**config.mk**
```make
export PLATFORM = ihp-sg13g2
export DESIGN_NAME = uart_phy
export DESIGN_NICKNAME = d
export VERILOG_FILES = /design/src/rtl/uart_pkg.sv /design/src/rtl/uart_phy_tick.sv /design/src/rtl/uart_phy.sv
export SDC_FILE = /design/constraint.sdc
export NUM_CORES = 1
export LEC_CHECK = 0
export BUFFER_PORTS_ARGS = -buffer_cell sg13g2_buf_4
export CORE_MARGIN = 30
export CORE_UTILIZATION = 55
export DETAILED_ROUTE_END_ITERATION = 8
export HOLD_SLACK_MARGIN = 0.02
export PLACE_DENSITY = 0.76
export SYNTH_ARGS = -nofsm -noshare
export SYNTH_HDL_FRONTEND = slang
export SYNTH_HIERARCHICAL = 1
export SYNTH_SLANG_ARGS = --single-unit
```
**constraint.sdc**
```tcl
create_clock -name clk -period 1.87 [get_ports clk]
set_input_delay 0.187 -clock clk [delete_from_list [all_inputs] [get_ports clk]]
set_output_delay 0.187 -clock clk [all_outputs]
set_load 0.1 [all_outputs]
```
**src/rtl/uart_pkg.sv**
```systemverilog
// Shared types and helpers for the uart_phy 8N1 serial block.
package uart_pkg;

  localparam int unsigned DATA_BITS = 8;
  localparam int unsigned BIT_W     = $clog2(DATA_BITS);

  typedef enum logic [1:0] {
    TX_IDLE,
    TX_START,
    TX_DATA,
    TX_STOP
  } tx_state_t;

  typedef enum logic [1:0] {
    RX_IDLE,
    RX_START,
    RX_DATA,
    RX_STOP
  } rx_state_t;

  // round(rate * 2^acc_w / clk_freq)
  function automatic int unsigned acc_inc(
    input int unsigned clk_freq,
    input int unsigned rate,
    input int unsigned acc_w
  );
    longint unsigned num;
    num = (64'(rate) << acc_w) + 64'(clk_freq / 2);
    return 32'(num / 64'(clk_freq));
  endfunction

endpackage

```
**src/rtl/uart_phy_tick.sv**
```systemverilog
// Enable-gated phase-accumulator tick generator (uart_baud_tick).
// The accumulator is cleared while disabled so a period starts at enable.
module uart_baud_tick
  import uart_pkg::*;
#(
  parameter int unsigned CLK_FREQ = 90_000_000,
  parameter int unsigned RATE     = 1_152_000,
  parameter int unsigned ACC_W    = 16
) (
  input  logic clk,
  input  logic rst,
  input  logic en_i,
  output logic tick_o
);

  localparam logic [ACC_W-1:0] INC =
    ACC_W'(acc_inc(CLK_FREQ, RATE, ACC_W));

  logic [ACC_W-1:0] acc_q;
  logic [ACC_W-1:0] acc_d;
  logic [ACC_W:0]   sum;

  assign sum    = {1'b0, acc_q} + {1'b0, INC};
  assign acc_d  = en_i ? sum[ACC_W-1:0] : '0;
  assign tick_o = en_i & sum[ACC_W];

  always_ff @(posedge clk) begin
    if (rst) begin
      acc_q <= '0;
    end else begin
      acc_q <= acc_d;
    end
  end

endmodule

```
**src/rtl/uart_phy.sv**
```systemverilog
// Full-duplex 8N1 UART PHY: baud-tick TX shifter, oversampled RX.
// Define UART_RX_FILTER_EN for a 3-sample majority filter on rxd.
module uart_phy
  import uart_pkg::*;
#(
  parameter int unsigned CLK_FREQ   = 90_000_000,
  parameter int unsigned BAUD       = 1_152_000,
  parameter int unsigned OVERSAMPLE = 8,
  parameter int unsigned ACC_W      = 16
) (
  input  logic       clk,
  input  logic       rst,
  input  logic       rxd,
  output logic       txd,
  input  logic       txd_start,
  input  logic [7:0] txd_data,
  output logic       txd_busy,
  output logic [7:0] rxd_data,
  output logic       rxd_data_ready,
  input  logic       rxd_clear
);

  localparam int unsigned CNT_W = $clog2(OVERSAMPLE);
  localparam logic [CNT_W-1:0] HALF = CNT_W'(OVERSAMPLE / 2 - 1);
  localparam logic [CNT_W-1:0] FULL = CNT_W'(OVERSAMPLE - 1);
  localparam logic [BIT_W-1:0] LAST = BIT_W'(DATA_BITS - 1);

  // ---------------- TX ----------------
  tx_state_t      tx_state_q, tx_state_d;
  logic [BIT_W-1:0] tx_bit_q, tx_bit_d;
  logic [DATA_BITS-1:0] tx_data_q, tx_data_d;
  logic           tx_en;
  logic           tx_tick;

  uart_baud_tick #(
    .CLK_FREQ(CLK_FREQ),
    .RATE    (BAUD),
    .ACC_W   (ACC_W)
  ) u_tx_tick (
    .clk   (clk),
    .rst   (rst),
    .en_i  (tx_en),
    .tick_o(tx_tick)
  );

  always_ff @(posedge clk) begin
    if (rst) begin
      tx_state_q <= TX_IDLE;
      tx_bit_q   <= '0;
      tx_data_q  <= '0;
    end else begin
      tx_state_q <= tx_state_d;
      tx_bit_q   <= tx_bit_d;
      tx_data_q  <= tx_data_d;
    end
  end

  always_comb begin
    tx_state_d = tx_state_q;
    tx_bit_d   = tx_bit_q;
    tx_data_d  = tx_data_q;
    unique case (tx_state_q)
      TX_IDLE: begin
        if (txd_start) begin
          tx_data_d  = txd_data;
          tx_state_d = TX_START;
        end
      end
      TX_START: begin
        if (tx_tick) begin
          tx_bit_d   = '0;
          tx_state_d = TX_DATA;
        end
      end
      TX_DATA: begin
        if (tx_tick) begin
          if (tx_bit_q == LAST) begin
            tx_state_d = TX_STOP;
          end else begin
            tx_bit_d = tx_bit_q + 1'b1;
          end
        end
      end
      TX_STOP: begin
        if (tx_tick) begin
          tx_state_d = TX_IDLE;
        end
      end
    endcase
  end

  always_comb begin
    tx_en    = (tx_state_q != TX_IDLE);
    txd_busy = tx_en;
    unique case (tx_state_q)
      TX_START: txd = 1'b0;
      TX_DATA:  txd = tx_data_q[tx_bit_q];
      default:  txd = 1'b1;
    endcase
  end

  // ---------------- RX ----------------
  logic [1:0]       rx_sync_q;
  logic             rx_bit;
  logic             rx_prev_q;
  logic             rx_fall;
  rx_state_t        rx_state_q, rx_state_d;
  logic [CNT_W-1:0] rx_cnt_q, rx_cnt_d;
  logic [BIT_W-1:0] rx_bit_q, rx_bit_d;
  logic [DATA_BITS-1:0] rx_sh_q, rx_sh_d;
  logic             rx_brk_q, rx_brk_d;
  logic [DATA_BITS-1:0] rx_data_q;
  logic             rx_rdy_q;
  logic             rx_en;
  logic             rx_tick;
  logic             rx_samp;
  logic             rx_done;

  uart_baud_tick #(
    .CLK_FREQ(CLK_FREQ),
    .RATE    (BAUD * OVERSAMPLE),
    .ACC_W   (ACC_W)
  ) u_rx_tick (
    .clk   (clk),
    .rst   (rst),
    .en_i  (rx_en),
    .tick_o(rx_tick)
  );

  always_ff @(posedge clk) begin
    if (rst) begin
      rx_sync_q <= 2'b11;
    end else begin
      rx_sync_q <= {rx_sync_q[0], rxd};
    end
  end

`ifdef UART_RX_FILTER_EN
  logic [2:0] flt_q;
  logic       flt_en;

  // Free-running while the line is not being sampled so edges are seen.
  assign flt_en = ~rx_en | rx_tick;

  always_ff @(posedge clk) begin
    if (rst) begin
      flt_q <= 3'b111;
    end else if (flt_en) begin
      flt_q <= {flt_q[1:0], rx_sync_q[1]};
    end
  end

  assign rx_bit = (flt_q[0] & flt_q[1]) |
                  (flt_q[0] & flt_q[2]) |
                  (flt_q[1] & flt_q[2]);
`else
  assign rx_bit = rx_sync_q[1];
`endif

  assign rx_fall = rx_prev_q & ~rx_bit;

  always_ff @(posedge clk) begin
    if (rst) begin
      rx_prev_q  <= 1'b1;
      rx_state_q <= RX_IDLE;
      rx_cnt_q   <= '0;
      rx_bit_q   <= '0;
      rx_sh_q    <= '0;
      rx_brk_q   <= 1'b0;
      rx_data_q  <= '0;
      rx_rdy_q   <= 1'b0;
    end else begin
      rx_prev_q  <= rx_bit;
      rx_state_q <= rx_state_d;
      rx_cnt_q   <= rx_cnt_d;
      rx_bit_q   <= rx_bit_d;
      rx_sh_q    <= rx_sh_d;
      rx_brk_q   <= rx_brk_d;
      if (rx_done) begin
        rx_data_q <= rx_sh_q;
        rx_rdy_q  <= 1'b1;
      end else if (rxd_clear) begin
        rx_rdy_q <= 1'b0;
      end
    end
  end

  always_comb begin
    rx_state_d = rx_state_q;
    rx_cnt_d   = rx_cnt_q;
    rx_bit_d   = rx_bit_q;
    rx_sh_d    = rx_sh_q;
    rx_brk_d   = rx_brk_q;
    unique case (rx_state_q)
      RX_IDLE: begin
        if (rx_fall) begin
          rx_cnt_d   = '0;
          rx_state_d = RX_START;
        end
      end
      RX_START: begin
        if (rx_samp) begin
          rx_cnt_d   = '0;
          rx_bit_d   = '0;
          rx_state_d = rx_bit ? RX_IDLE : RX_DATA;
        end else if (rx_tick) begin
          rx_cnt_d = rx_cnt_q + 1'b1;
        end
      end
      RX_DATA: begin
        if (rx_samp) begin
          rx_cnt_d = '0;
          rx_sh_d  = {rx_bit, rx_sh_q[DATA_BITS-1:1]};
          if (rx_bit_q == LAST) begin
            rx_state_d = RX_STOP;
          end else begin
            rx_bit_d = rx_bit_q + 1'b1;
          end
        end else if (rx_tick) begin
          rx_cnt_d = rx_cnt_q + 1'b1;
        end
      end
      RX_STOP: begin
        // After a bad stop bit, hold until the line returns high.
        if (rx_brk_q) begin
          if (rx_bit) begin
            rx_brk_d   = 1'b0;
            rx_state_d = RX_IDLE;
          end
        end else if (rx_samp) begin
          rx_cnt_d = '0;
          if (rx_bit) begin
            rx_state_d = RX_IDLE;
          end else begin
            rx_brk_d = 1'b1;
          end
        end else if (rx_tick) begin
          rx_cnt_d = rx_cnt_q + 1'b1;
        end
      end
    endcase
  end

  always_comb begin
    rx_en   = (rx_state_q != RX_IDLE) && !rx_brk_q;
    rx_samp = rx_tick &&
              (rx_cnt_q == ((rx_state_q == RX_START) ? HALF : FULL));
    rx_done = rx_samp && (rx_state_q == RX_STOP) && rx_bit;
  end

  assign rxd_data       = rx_data_q;
  assign rxd_data_ready = rx_rdy_q;

endmodule

```
# ---- After elaboration in Yosys (flattened, before gate mapping)
# Cells that the tools add are included.
# W data, S select, Z words.
dict set report totals {
  register_bits 74
  inputBits 13
  elab_cells 107
}
dict set report op_classes {
  addsub 5
  n_lt_le_gt_ge 1
  eq_ne 22
  muxes 37
  n_bitwise 6
  n_reduce_logical 22
}
# op count
set op_table {}
lappend op_table {{$mux W3} 11}
lappend op_table {{$mux W2} 13}
lappend op_table {{$ne A2 B2 Y1 const B} 12}
lappend op_table {{$add A16 B10 Y17 const B} 1}
lappend op_table {{$add A16 B13 Y17 const B} 1}
lappend op_table {{$pmux W2 S4} 2}
lappend op_table {{$pmux W3 S2} 2}
lappend op_table {{$reduce_and A5 Y1} 2}
lappend op_table {{$reduce_bool A2 Y1} 5}
lappend op_table {{$add A3 B1 Y3 const B} 3}
lappend op_table {{$pmux W3 S3} 1}
lappend op_table {{$eq A2 B2 Y1 const B} 4}
lappend op_table {{$reduce_and A4 Y1} 2}
lappend op_table {{$eq A3 B3 Y1 const B} 2}
lappend op_table {{$mux W1} 6}
lappend op_table {{$reduce_and A2 Y1} 3}
lappend op_table {{$reduce_or A2 Y1} 3}
lappend op_table {{$eq A2 B1 Y1 const B} 2}
lappend op_table {{$logic_and A1 B1 Y1} 4}
lappend op_table {{$logic_not A2 Y1} 2}
lappend op_table {{$lt A3 B4 Y1 const B} 1}
lappend op_table {{$and A1 B1 Y1} 3}
lappend op_table {{$bmux W1 S3} 1}
lappend op_table {{$eq A3 B3 Y1} 1}
lappend op_table {{4 further kinds} 6}

# ---- Longest topological paths before layout
# Gate-level depths: netlist (run 1).
dict set report logic_depth {
  ltp_word 7
  ltp_mapped 10
}

# ---- Modules after synthesis
# Netlist (run 1), hierarchy kept.
# mod n_inst cells_each area_each_um2
set modules_own_cells {}
lappend modules_own_cells {uart_phy 1 243 3964.4}
lappend modules_own_cells {{uart_baud_tick at u_rx_tick} 1 90 1522.2}
lappend modules_own_cells {{uart_baud_tick at u_tx_tick} 1 74 1324.5}

# ---- Least setup slack after synthesis (run 1)
# OpenSTA, ideal clock, no wires.
dict set report synth_timing {
  path_type {register -> register}
  from {register u_rx_tick.acc_q[0]}
  to {register rx_data_q[6] (netlist: rxd_data[6])}
  setup_ns 0.126
  arrival_ns 1.391
  required_time_ns 1.744
  slack_ns 0.353
  path_stages_with_launch 11
  path_buffers 3
  synth_period_minus_slack_ns 1.517
  path_cell_list {dfrbpq_1 -> or3_1 -> buf_4 -> a221oi_1 -> nor3_1 -> nand3_1 -> buf_4 -> nor3_2 -> buf_8 -> nand2b_1 -> a21oi_1}
}
dict set report synth_via {
  elab_chain_len 5
}
# item line
set synth_lines {}
lappend synth_lines {{start: declaration} uart_phy_tick.sv:19} ;# logic [ACC_W-1:0] acc_q;
lappend synth_lines {{start signal: assignment} uart_phy_tick.sv:29} ;# acc_q <= '0;
lappend synth_lines {{start signal: assignment} uart_phy_tick.sv:31} ;# acc_q <= acc_d;
lappend synth_lines {{$add A16 B13 Y17} uart_phy_tick.sv:23} ;# assign sum = {1'b0, acc_q} + {1'b0, INC};
lappend synth_lines {{$and A1 B1 Y1} uart_phy_tick.sv:25} ;# assign tick_o = en_i & sum[ACC_W];
lappend synth_lines {{named net rx_tick} uart_phy.sv:115} ;# logic rx_tick;
lappend synth_lines {{$logic_and A1 B1 Y1} uart_phy.sv:246} ;# rx_samp = rx_tick &&
lappend synth_lines {{$logic_and A1 B1 Y1 (2 in series)} uart_phy.sv:248} ;# rx_done = rx_samp && (rx_state_q == RX_STOP) && rx_bit;
lappend synth_lines {{end signal: assignment} uart_phy.sv:180} ;# rx_data_q <= rx_sh_q;
lappend synth_lines {{end: declaration} uart_phy.sv:112} ;# logic [DATA_BITS-1:0] rx_data_q;
# The timed path passes the listed nets, and every way through them passes these cells.
# A chain may end at the register's enable or synchronous reset.

# ---- Final worst setup path (run 1)
dict set report layout_timing {
  from {register u_rx_tick.acc_q[0]}
  to {register rx_data_q[1] (netlist: rxd_data[1])}
}
# Same word-level chain as after synthesis.

==> flow_summary.toml, run 1 <==
[run_status]
status = "finished, violations left"
violations = "fanout limit"

[yosys]
synth_ff_type = "dfrbpq_1"
postSynthAreaPerCell_um2 = 16.7
synth_common_cells = "dfrbpq_1, nand2_1, a21oi_1"
synth_most_common_cell = "dfrbpq_1"
yosys_warnings = 5
synth_seq_area_share_pct = 53.2
ys_types = 36
synth_area_leader_cell = "dfrbpq_1"
syn_area_um2 = 6810
syn_inst = 407
synth_seq_cells = 74
synth_top_area_share_pct = 53.2
yosys-top-cells-area = "dfrbpq_1, a21oi_1, nand2_1"

[worst_setup_path]
crit_arrival_ns = 1.89
crit_type = "flip-flop to flip-flop"
cp_num_buf_inv = 2
cp_max_fo = 8
critPathMostFrequentCell = "buf_1"
critPathRequiredTime_ns = 2.08
path_delay_family = "simple AND/OR/NAND/NOR gates"
r2r-start = "u_rx_tick/acc_q[0]"
regToRegSetupSlack_ns = 0.19
rr_endpoint = "rxd_data[1]"
critPathMaxStageDelay_ns = 0.21
reg2reg_depth = 9
cp_cell_sequence = "or3_1 -> a221oi_1 -> nor3_1 -> nand3_1 -> buf_1 -> nor3_2 -> buf_1 -> nand2b_1 -> a21oi_1"
cp_slowest_cell = "dfrbpq_1"
start_kind = "flip-flop"
worst_setup_path_end_kind = "flip-flop"

[pwr]
ir_worst_vdd_mv = 6.07
finalPower_mw = 3.41
p_leak_nw = 283
power_density_nw_per_um2 = 413

[sta]
setup_ws_ns = 0.191
setup-tns-final_ns = 0
worst_slew_pin_slew_ns = 0.428
slew_headroom_pct = 82.9
skew_ns = 0.00536
hold_violations = 0
fmax_mhz = 596
fin_crit_ns = 1.68
finalCritPeriodShare_pct = 89.8
drv_slew = 0
setup_violations = 0
fanout_violations = 1

[cts]
clock_latency_ns = 0.33
cts-root-buf = "buf_4"
cts_buffers = 17
htreeDepth = 4
clkSinkCount = 74
cts_tree = "done"
cts.clk_slew.worst_paths_ns = 0.03
post_cts_resized = 0
clk_path_buf_depth = 2

[detailed_routing]
wl_per_cell_um = 19.3
dr.pass1.iters = 5
wl_um = 10500
vias = 3006
antenna_left = 0
via_per_inst = 5.53
drt_iter0_markers = 108
drcViolationCount = 0

[global_routing]
grt-ovfl-total = 0
antenna_found_initial = 0
grt_pass1_vias = 3027
grt_use_total_pct = 5.12
grt_pass1_wl_um = 17300
grt_max_degree = 17

[die]
n_tap_cell = 0
initial_core_util_pct = 56.0
dieArea_um2 = 29300
num_rows = 29
io_pins = 24
coreArea_um2 = 12200
die_x_um = 171
die_h_um = 171

[final_layout]
syn_to_final_growth_pct = 21.0
multi_input_area_um2 = 2870
finalNetCount = 553
final-seq-area_um2 = 3630
drive_gt1_share_pct = 8.64
num-fill-cells = 606
n_antenna_cell = 0

[placement]
post-place-ws_ns = 0.186
hpwl_um = 7660
port_buffers = 23
gp_congestion = 0.464

[worst_hold_path]
whs_endpoint = "tx_data_q[1]"
hold_depth = 3
hp-class = "input pin to flip-flop"
hold_path_startpoint = "txd_data[1]"

[job]
maxCapViolations = 0
-- worst max-delay path by stage --
stage,startpoint,to,cells after the start
2_1_floorplan,u_rx_tick/acc_q[0],rxd_data[6],10
3_3_place_gp,u_rx_tick/acc_q[0],rxd_data[3],8
3_5_place_dp,u_rx_tick/acc_q[0],rxd_data[1],8
4_1_cts,u_rx_tick/acc_q[0],rxd_data[3],8
5_1_grt,u_rx_tick/acc_q[0],rxd_data[2],9
6_report,u_rx_tick/acc_q[0],rxd_data[1],9
-- layer usage --
layer   share of wire, %  vias up  wire [µm]  track usage [%]
Metal5                 0        -          0                0
Metal4               1.5        0        159                0
Metal3                39       38       4140             7.43
Metal2                59     1328       6190             13.8
Metal1                 -     1640          -                -
-- worst register-to-register path, stage delays in order, from the launching register on --
cell and delay [ns]:
dfrbpq_1 0.21, or3_1 0.18, a221oi_1 0.19, nor3_1 0.20, nand3_1 0.16, buf_1 0.12, nor3_2 0.13, buf_1 0.19
nand2b_1 0.11, a21oi_1 0.06
-- cells in the final DEF (no fill, tap or decap), types with 3 or more instances in the layout --
master,n
buf_1,28
tiehi,74
or2_1,7
inv_1,25
xnor2_1,8
and4_1,3
nand4_1,6
mux2_1,3
or3_1,7
a21oi_1,46
and3_1,4
buf_8,16
nor2b_1,7
dfrbpq_1,74
and2_1,15
a221oi_1,6
nand3_1,15
xor2_1,8
nor4_1,5
nand2_1,47
nand2b_1,25
nor3_1,9
buf_4,24
a22oi_1,3
dlygate4sd3_1,9
o21ai_1,23
nor2_1,33
-- stage by stage --
stage / instance area [µm²] / hold WS, ns / utilization, % / cells
after floorplan: 7330 / 0.266 / - / 478
after global placement: 7630 / 0.278 / 62.8 / 506
after detailed placement: 7630 / 0.278 / 62.8 / 506
after CTS: 8150 / 0.0200 / 67.1 / 535
after global routing: 8240 / 0.0308 / 67.8 / 544
final: 8240 / 0.0442 / 67.8 / 544
-- logic make-up after synthesis --
| logic type | synth area share, % |
|---|---|
| XOR/XNOR | 3.41 |
| multiplexers | 1.92 |
| other | 0.320 |
| flip-flops | 53.2 |
| AND/OR/NAND/NOR | 25.3 |
| buffers and inverters | 4.32 |
| AO/OA/AOI/OAI | 11.5 |
-- sequential cells by signal (all words and copies together), names as in the netlist --
register and flops:
u_rx_tick/acc_q 16, u_tx_tick/acc_q 16, rx_sh_q 8, rxd_data 8
tx_data_q 8, rx_bit_q 3, rx_cnt_q 3, tx_bit_q 3
rx_state_q 2, rx_sync_q 2, tx_state_q 2, rx_brk_q 1
rx_prev_q 1, rxd_data_ready 1
-- power breakdown --
part	switching, mW	total (mW)	internal (mW)
Clock	0.412	1.07	0.653
Combinational	0.0921	0.152	0.0594
Sequential	0.0173	2.19	2.17
-- final cells by class --
class	instances	share of cell area [%]
tie cells	74	6.51
inverters	19	1.25
repair buffers	60	8.30
multi-input cells	294	34.8
flip-flops and latches	74	44.0
clock buffers	17	4.75
clock inverters	6	0.396
-- timing repair --
item	4_1_cts	5_1_grt
endpoints found under the hold margin	6	3
setup buffers	0	6
setup endpoints to repair	0	7
hold buffers	6	3
Note: power is estimated with default switching activity, not from simulation.
==> run 2, diff against run 1 <==
==> constraint.sdc (replaced) <==
create_clock -name clk -period 1.87 [get_ports clk]
set_input_delay 0.374 -clock clk [delete_from_list [all_inputs] [get_ports clk]]
set_output_delay 0.374 -clock clk [all_outputs]
set_load 0.1 [all_outputs]
==> flow_summary.toml, run 2 (synthesis gave the netlist of run 1 again) <==
[global_routing]
grt_pass1_wl_um = 17300
grt_pass1_vias = 2987
grt-ovfl-total = 0
grt_use_total_pct = 5.08
antenna_found_initial = 0
grt_max_degree = 17

[placement]
gp_congestion = 0.464
hpwl_um = 7980
place_area_um2 = 7640
port_buffers = 23

[pwr]
power.switching_uw = 522
p_sw_share_pct = 15.4
ir_worst_vdd_mv = 12.5
p_leak_nw = 296
comb_power_share_pct = 4.1
seq_power_share_pct = 64.5
cell_internal_pwr_mw = 2.88
power_density_nw_per_um2 = 419
power.share.clock_pct = 31.4

[sta]
setup_violations = 0
fmax_mhz = 599
setup-tns-final_ns = 0
finalCritPeriodShare_pct = 89.3
fin_crit_ns = 1.67
hold_violations = 0
rsz0062_at_grt = "no"
worst_slew_pin_slew_ns = 0.418
fanout_violations = 1
slew_headroom_pct = 83.3
skew_ns = 0.00459
drv_slew = 0

[final_layout]
n_antenna_cell = 0
mostFrequentLayoutCells = "dfrbpq_1, tiehi, nand2_1"
finalNetCount = 544
stdcell_area_um2 = 8100
drive_gt1_share_pct = 8.97
syn_to_final_growth_pct = 19.0
reg_top3 = "u_rx_tick/acc_q x16, u_tx_tick/acc_q x16"
num-fill-cells = 590

[die]
n_tap_cell = 0
io_pins = 24
initial_core_util_pct = 56.0
coreArea_um2 = 12200
dieArea_um2 = 29300
die_h_um = 171
die_x_um = 171
num_rows = 29

[cts]
clock_latency_ns = 0.33
cts_hold_buf = 0
htreeDepth = 4
clkSinkCount = 74
cts_buffers = 17
cts-root-buf = "buf_4"
clk_path_buf_depth = 2
cts_tree = "done"
cts.clk_slew.worst_paths_ns = 0.03

[worst_setup_path]
critPathLaunch = "tx_bit_q[0]"
r2r-start = "u_rx_tick/acc_q[0]"
cp_max_fo = 7
start_kind = "flip-flop"
crit_arrival_ns = 1.30
critPathRequiredTime_ns = 1.50
worst_setup_path_end_kind = "primary output"
crit_type = "flip-flop to primary output"

[detailed_routing]
drcViolationCount = 0
dr.pass1.iters = 4
vias = 3000
wl_um = 10500
antenna_left = 0
drt_iter0_markers = 103
via_per_inst = 5.61
wl_per_cell_um = 19.6

[worst_hold_path]
hp-class = "input pin to flip-flop"
hold_path_startpoint = "txd_data[7]"

[run_status]
status = "finished, violations left"
violations = "fanout limit"

[job]
maxCapViolations = 0
==> run 2: cell count changes in the layout (fill, tap and decap cells not counted), sizes merged <==
cell / previous run / this run
dlygate4sd3: 9 / 0
==> run 2: critical path, stage by stage, from the launching register on <==
cell and delay, ns:
dfrbpq_1 0.28, mux4_1 0.27, and2_1 0.08, a21oi_1 0.08, a21oi_1 0.09, buf_4 0.16
==> run 2: repair_timing <==
item,4_1_cts,5_1_grt
endpoints found under the setup margin,0,8
setup buffers,0,4
gates resized for setup,0,0
==> run 2: cell type report <==
| type | count | area, µm² | share of cell area (%) |
|---|---|---|---|
| inverters | 19 | 103 | 1.28 |
| clock inverters | 6 | 32.7 | 0.403 |
| multi-input cells | 294 | 2870 | 35.4 |
| repair buffers | 51 | 544 | 6.72 |
| flip-flops and latches | 74 | 3630 | 44.7 |
| tie cells | 74 | 537 | 6.63 |
| clock buffers | 17 | 392 | 4.84 |
==> run 2: stage by stage <==
step	setup slack (ns)	utilization [%]	total power [mW]	cells	hold WS [ns]
3_5_place_dp	0.157	62.9	2.35	508	0.282
3_3_place_gp	0.241	62.9	2.34	508	0.273
2_1_floorplan	0.267	-	2.31	478	0.266
4_1_cts	0.155	66.4	3.42	531	0.201
6_report	0.200	66.7	3.40	535	0.215
5_1_grt	0.00471	66.7	3.50	535	0.190
==> run 2: power groups by stage <==
stage | Clock [mW] | Sequential (mW) | Combinational, mW
CTS | 1.09 | 2.19 | 0.139
finish | 1.07 | 2.19 | 0.140
detailed placement | 0 | 2.21 | 0.138
global placement | 0 | 2.21 | 0.134
global route | 1.15 | 2.19 | 0.158
floorplan | 0 | 2.21 | 0.0995
==> run 2: final timing paths <==
path / to / cells past startpoint / slack, ns
worst max-delay path: txd / 5 / 0.20
worst min-delay path: tx_data_q[7] / 3 / 0.22
worst max register to register: rx_sh_q[1] / 9 / 0.20
worst min register to register: rx_sync_q[1] / 1 / 0.29
==> run 2: routing by layer <==
metal   wire length, µm  share of wire (%)  global-route usage [%]
Metal2             5930                 57                    13.6
Metal3             4260                 41                    7.27
Metal4              274                2.6                   0.154
Metal5                8              0.076                       0
==> run 3, diff against run 2 <==
- CORE_UTILIZATION: 55 -> 60
- PLACE_DENSITY: 0.76 -> 0.82
==> flow_summary.toml, run 3 (synthesis gave the netlist of run 1 again) <==
[run_status]
status = "finished, violations left"
violations = "fanout limit"

[pwr]
ir_worst_vdd_mv = 5.90
p_leak_nw = 240
power_density_nw_per_um2 = 422

[detailed_routing]
wl_per_cell_um = 19.6
wl_um = 10400
dr.pass1.iters = 4
antenna_left = 0
drt_iter0_markers = 134
via_per_inst = 5.59
vias = 2957
drcViolationCount = 0

[cts]
clk_path_buf_depth = 2
cts_buffers = 17
htreeDepth = 4
cts.clk_slew.worst_paths_ns = 0.03
cts_setup_buffers = 0
cts-root-buf = "buf_4"
clock_latency_ns = 0.33
cts_tree = "done"
clkSinkCount = 74
post_cts_resized = 0
cts_hold_buf = 0

[die]
coreArea_um2 = 11200
num_rows = 28
n_tap_cell = 0
die_h_um = 167
dieArea_um2 = 27700
initial_core_util_pct = 60.7
io_pins = 24
die_x_um = 167

[sta]
skew_ns = 0.00644
hold_violations = 0
slew_headroom_pct = 83.9
setup-tns-final_ns = 0
fanout_violations = 1
fmax_mhz = 602
fin_crit_ns = 1.66
worst_slew_pin_slew_ns = 0.403
setup_violations = 0
drv_slew = 0
setup_ws_ns = 0.208
rsz0062_at_grt = "no"
finalCritPeriodShare_pct = 88.9
hold_ws_ns = 0.214

[placement]
port_buffers = 23
hpwl_um = 7810
post-place-ws_ns = 0.213
place_area_um2 = 7630
dp_cells = 506
gp_congestion = 0.493

[worst_setup_path]
worst_setup_path_end_kind = "flip-flop"
critPathRequiredTime_ns = 2.07
reg2reg_depth = 8
start_kind = "flip-flop"
crit_arrival_ns = 1.86
crit_type = "flip-flop to flip-flop"
cp_max_fo = 8

[final_layout]
syn_to_final_growth_pct = 18.3
n_antenna_cell = 0
num-fill-cells = 513
drive_gt1_share_pct = 9.07
stdcell_area_um2 = 8060
reg_top3 = "u_rx_tick/acc_q x16, u_tx_tick/acc_q x16"
multi_input_area_um2 = 2870
final_cells = 529
mostFrequentLayoutCells = "dfrbpq_1, tiehi, nand2_1"
finalNetCount = 538
final-seq-area_um2 = 3630

[global_routing]
grt_pass1_vias = 2984
grt-ovfl-total = 0
grt_max_degree = 17
grt_use_total_pct = 5.23
antenna_found_initial = 0
grt_pass1_wl_um = 17300

[worst_hold_path]
hold_depth = 2
hp-class = "input pin to flip-flop"

[job]
maxCapViolations = 0
## run 3: per-stage QoR
step | utilization, % | power (mW)
6_report | 71.8 | 3.40
4_1_cts | 71.8 | 3.42
3_3_place_gp | 68.0 | 2.34
2_1_floorplan | - | 2.31
5_1_grt | 71.8 | 3.50
3_5_place_dp | 68.0 | 2.35
## run 3: layout make-up
type / instances / area share (%)
Timing Repair Buffer: 45 / 6.15
Inverter: 19 / 1.28
Tie cell: 74 / 6.67
Sequential cell: 74 / 45.0
Clock inverter: 6 / 0.405
Multi-Input combinational cell: 294 / 35.6
Clock buffer: 17 / 4.86
## run 3: routing by layer
metal   up-vias  GRT usage [%]  routed length [µm]
Metal5        -              0                   0
Metal4        0         0.0637                 192
Metal3       65           7.76                4260
Metal2     1276           13.8                5920
Metal1     1616              -                   -
## run 3: report_power, final
part	internal [mW]	switching, mW	total, mW
logic	0.0496	0.0892	0.139
clock network	0.653	0.415	1.07
registers	2.17	0.0172	2.19
total	2.88	0.522	3.40
## run 3: critical path, stage by stage, from the launching register on
cell and delay (ns):
dfrbpq_1 0.21, or3_1 0.17, a221oi_1 0.18, nor3_1 0.17, nand3_1 0.20, nor3_2 0.23, buf_1 0.19, nand2b_1 0.11
a21oi_1 0.06
## run 3: worst paths after layout
check | to | slack (ns) | startpoint
hold reg to reg | rx_sync_q[1] | 0.28 | rx_sync_q[0]
setup reg to reg | rx_sh_q[1] | 0.21 | u_rx_tick/acc_q[0]
hold / removal | tx_state_q[0] | 0.21 | rst
setup / recovery | rx_sh_q[1] | 0.21 | u_rx_tick/acc_q[0]
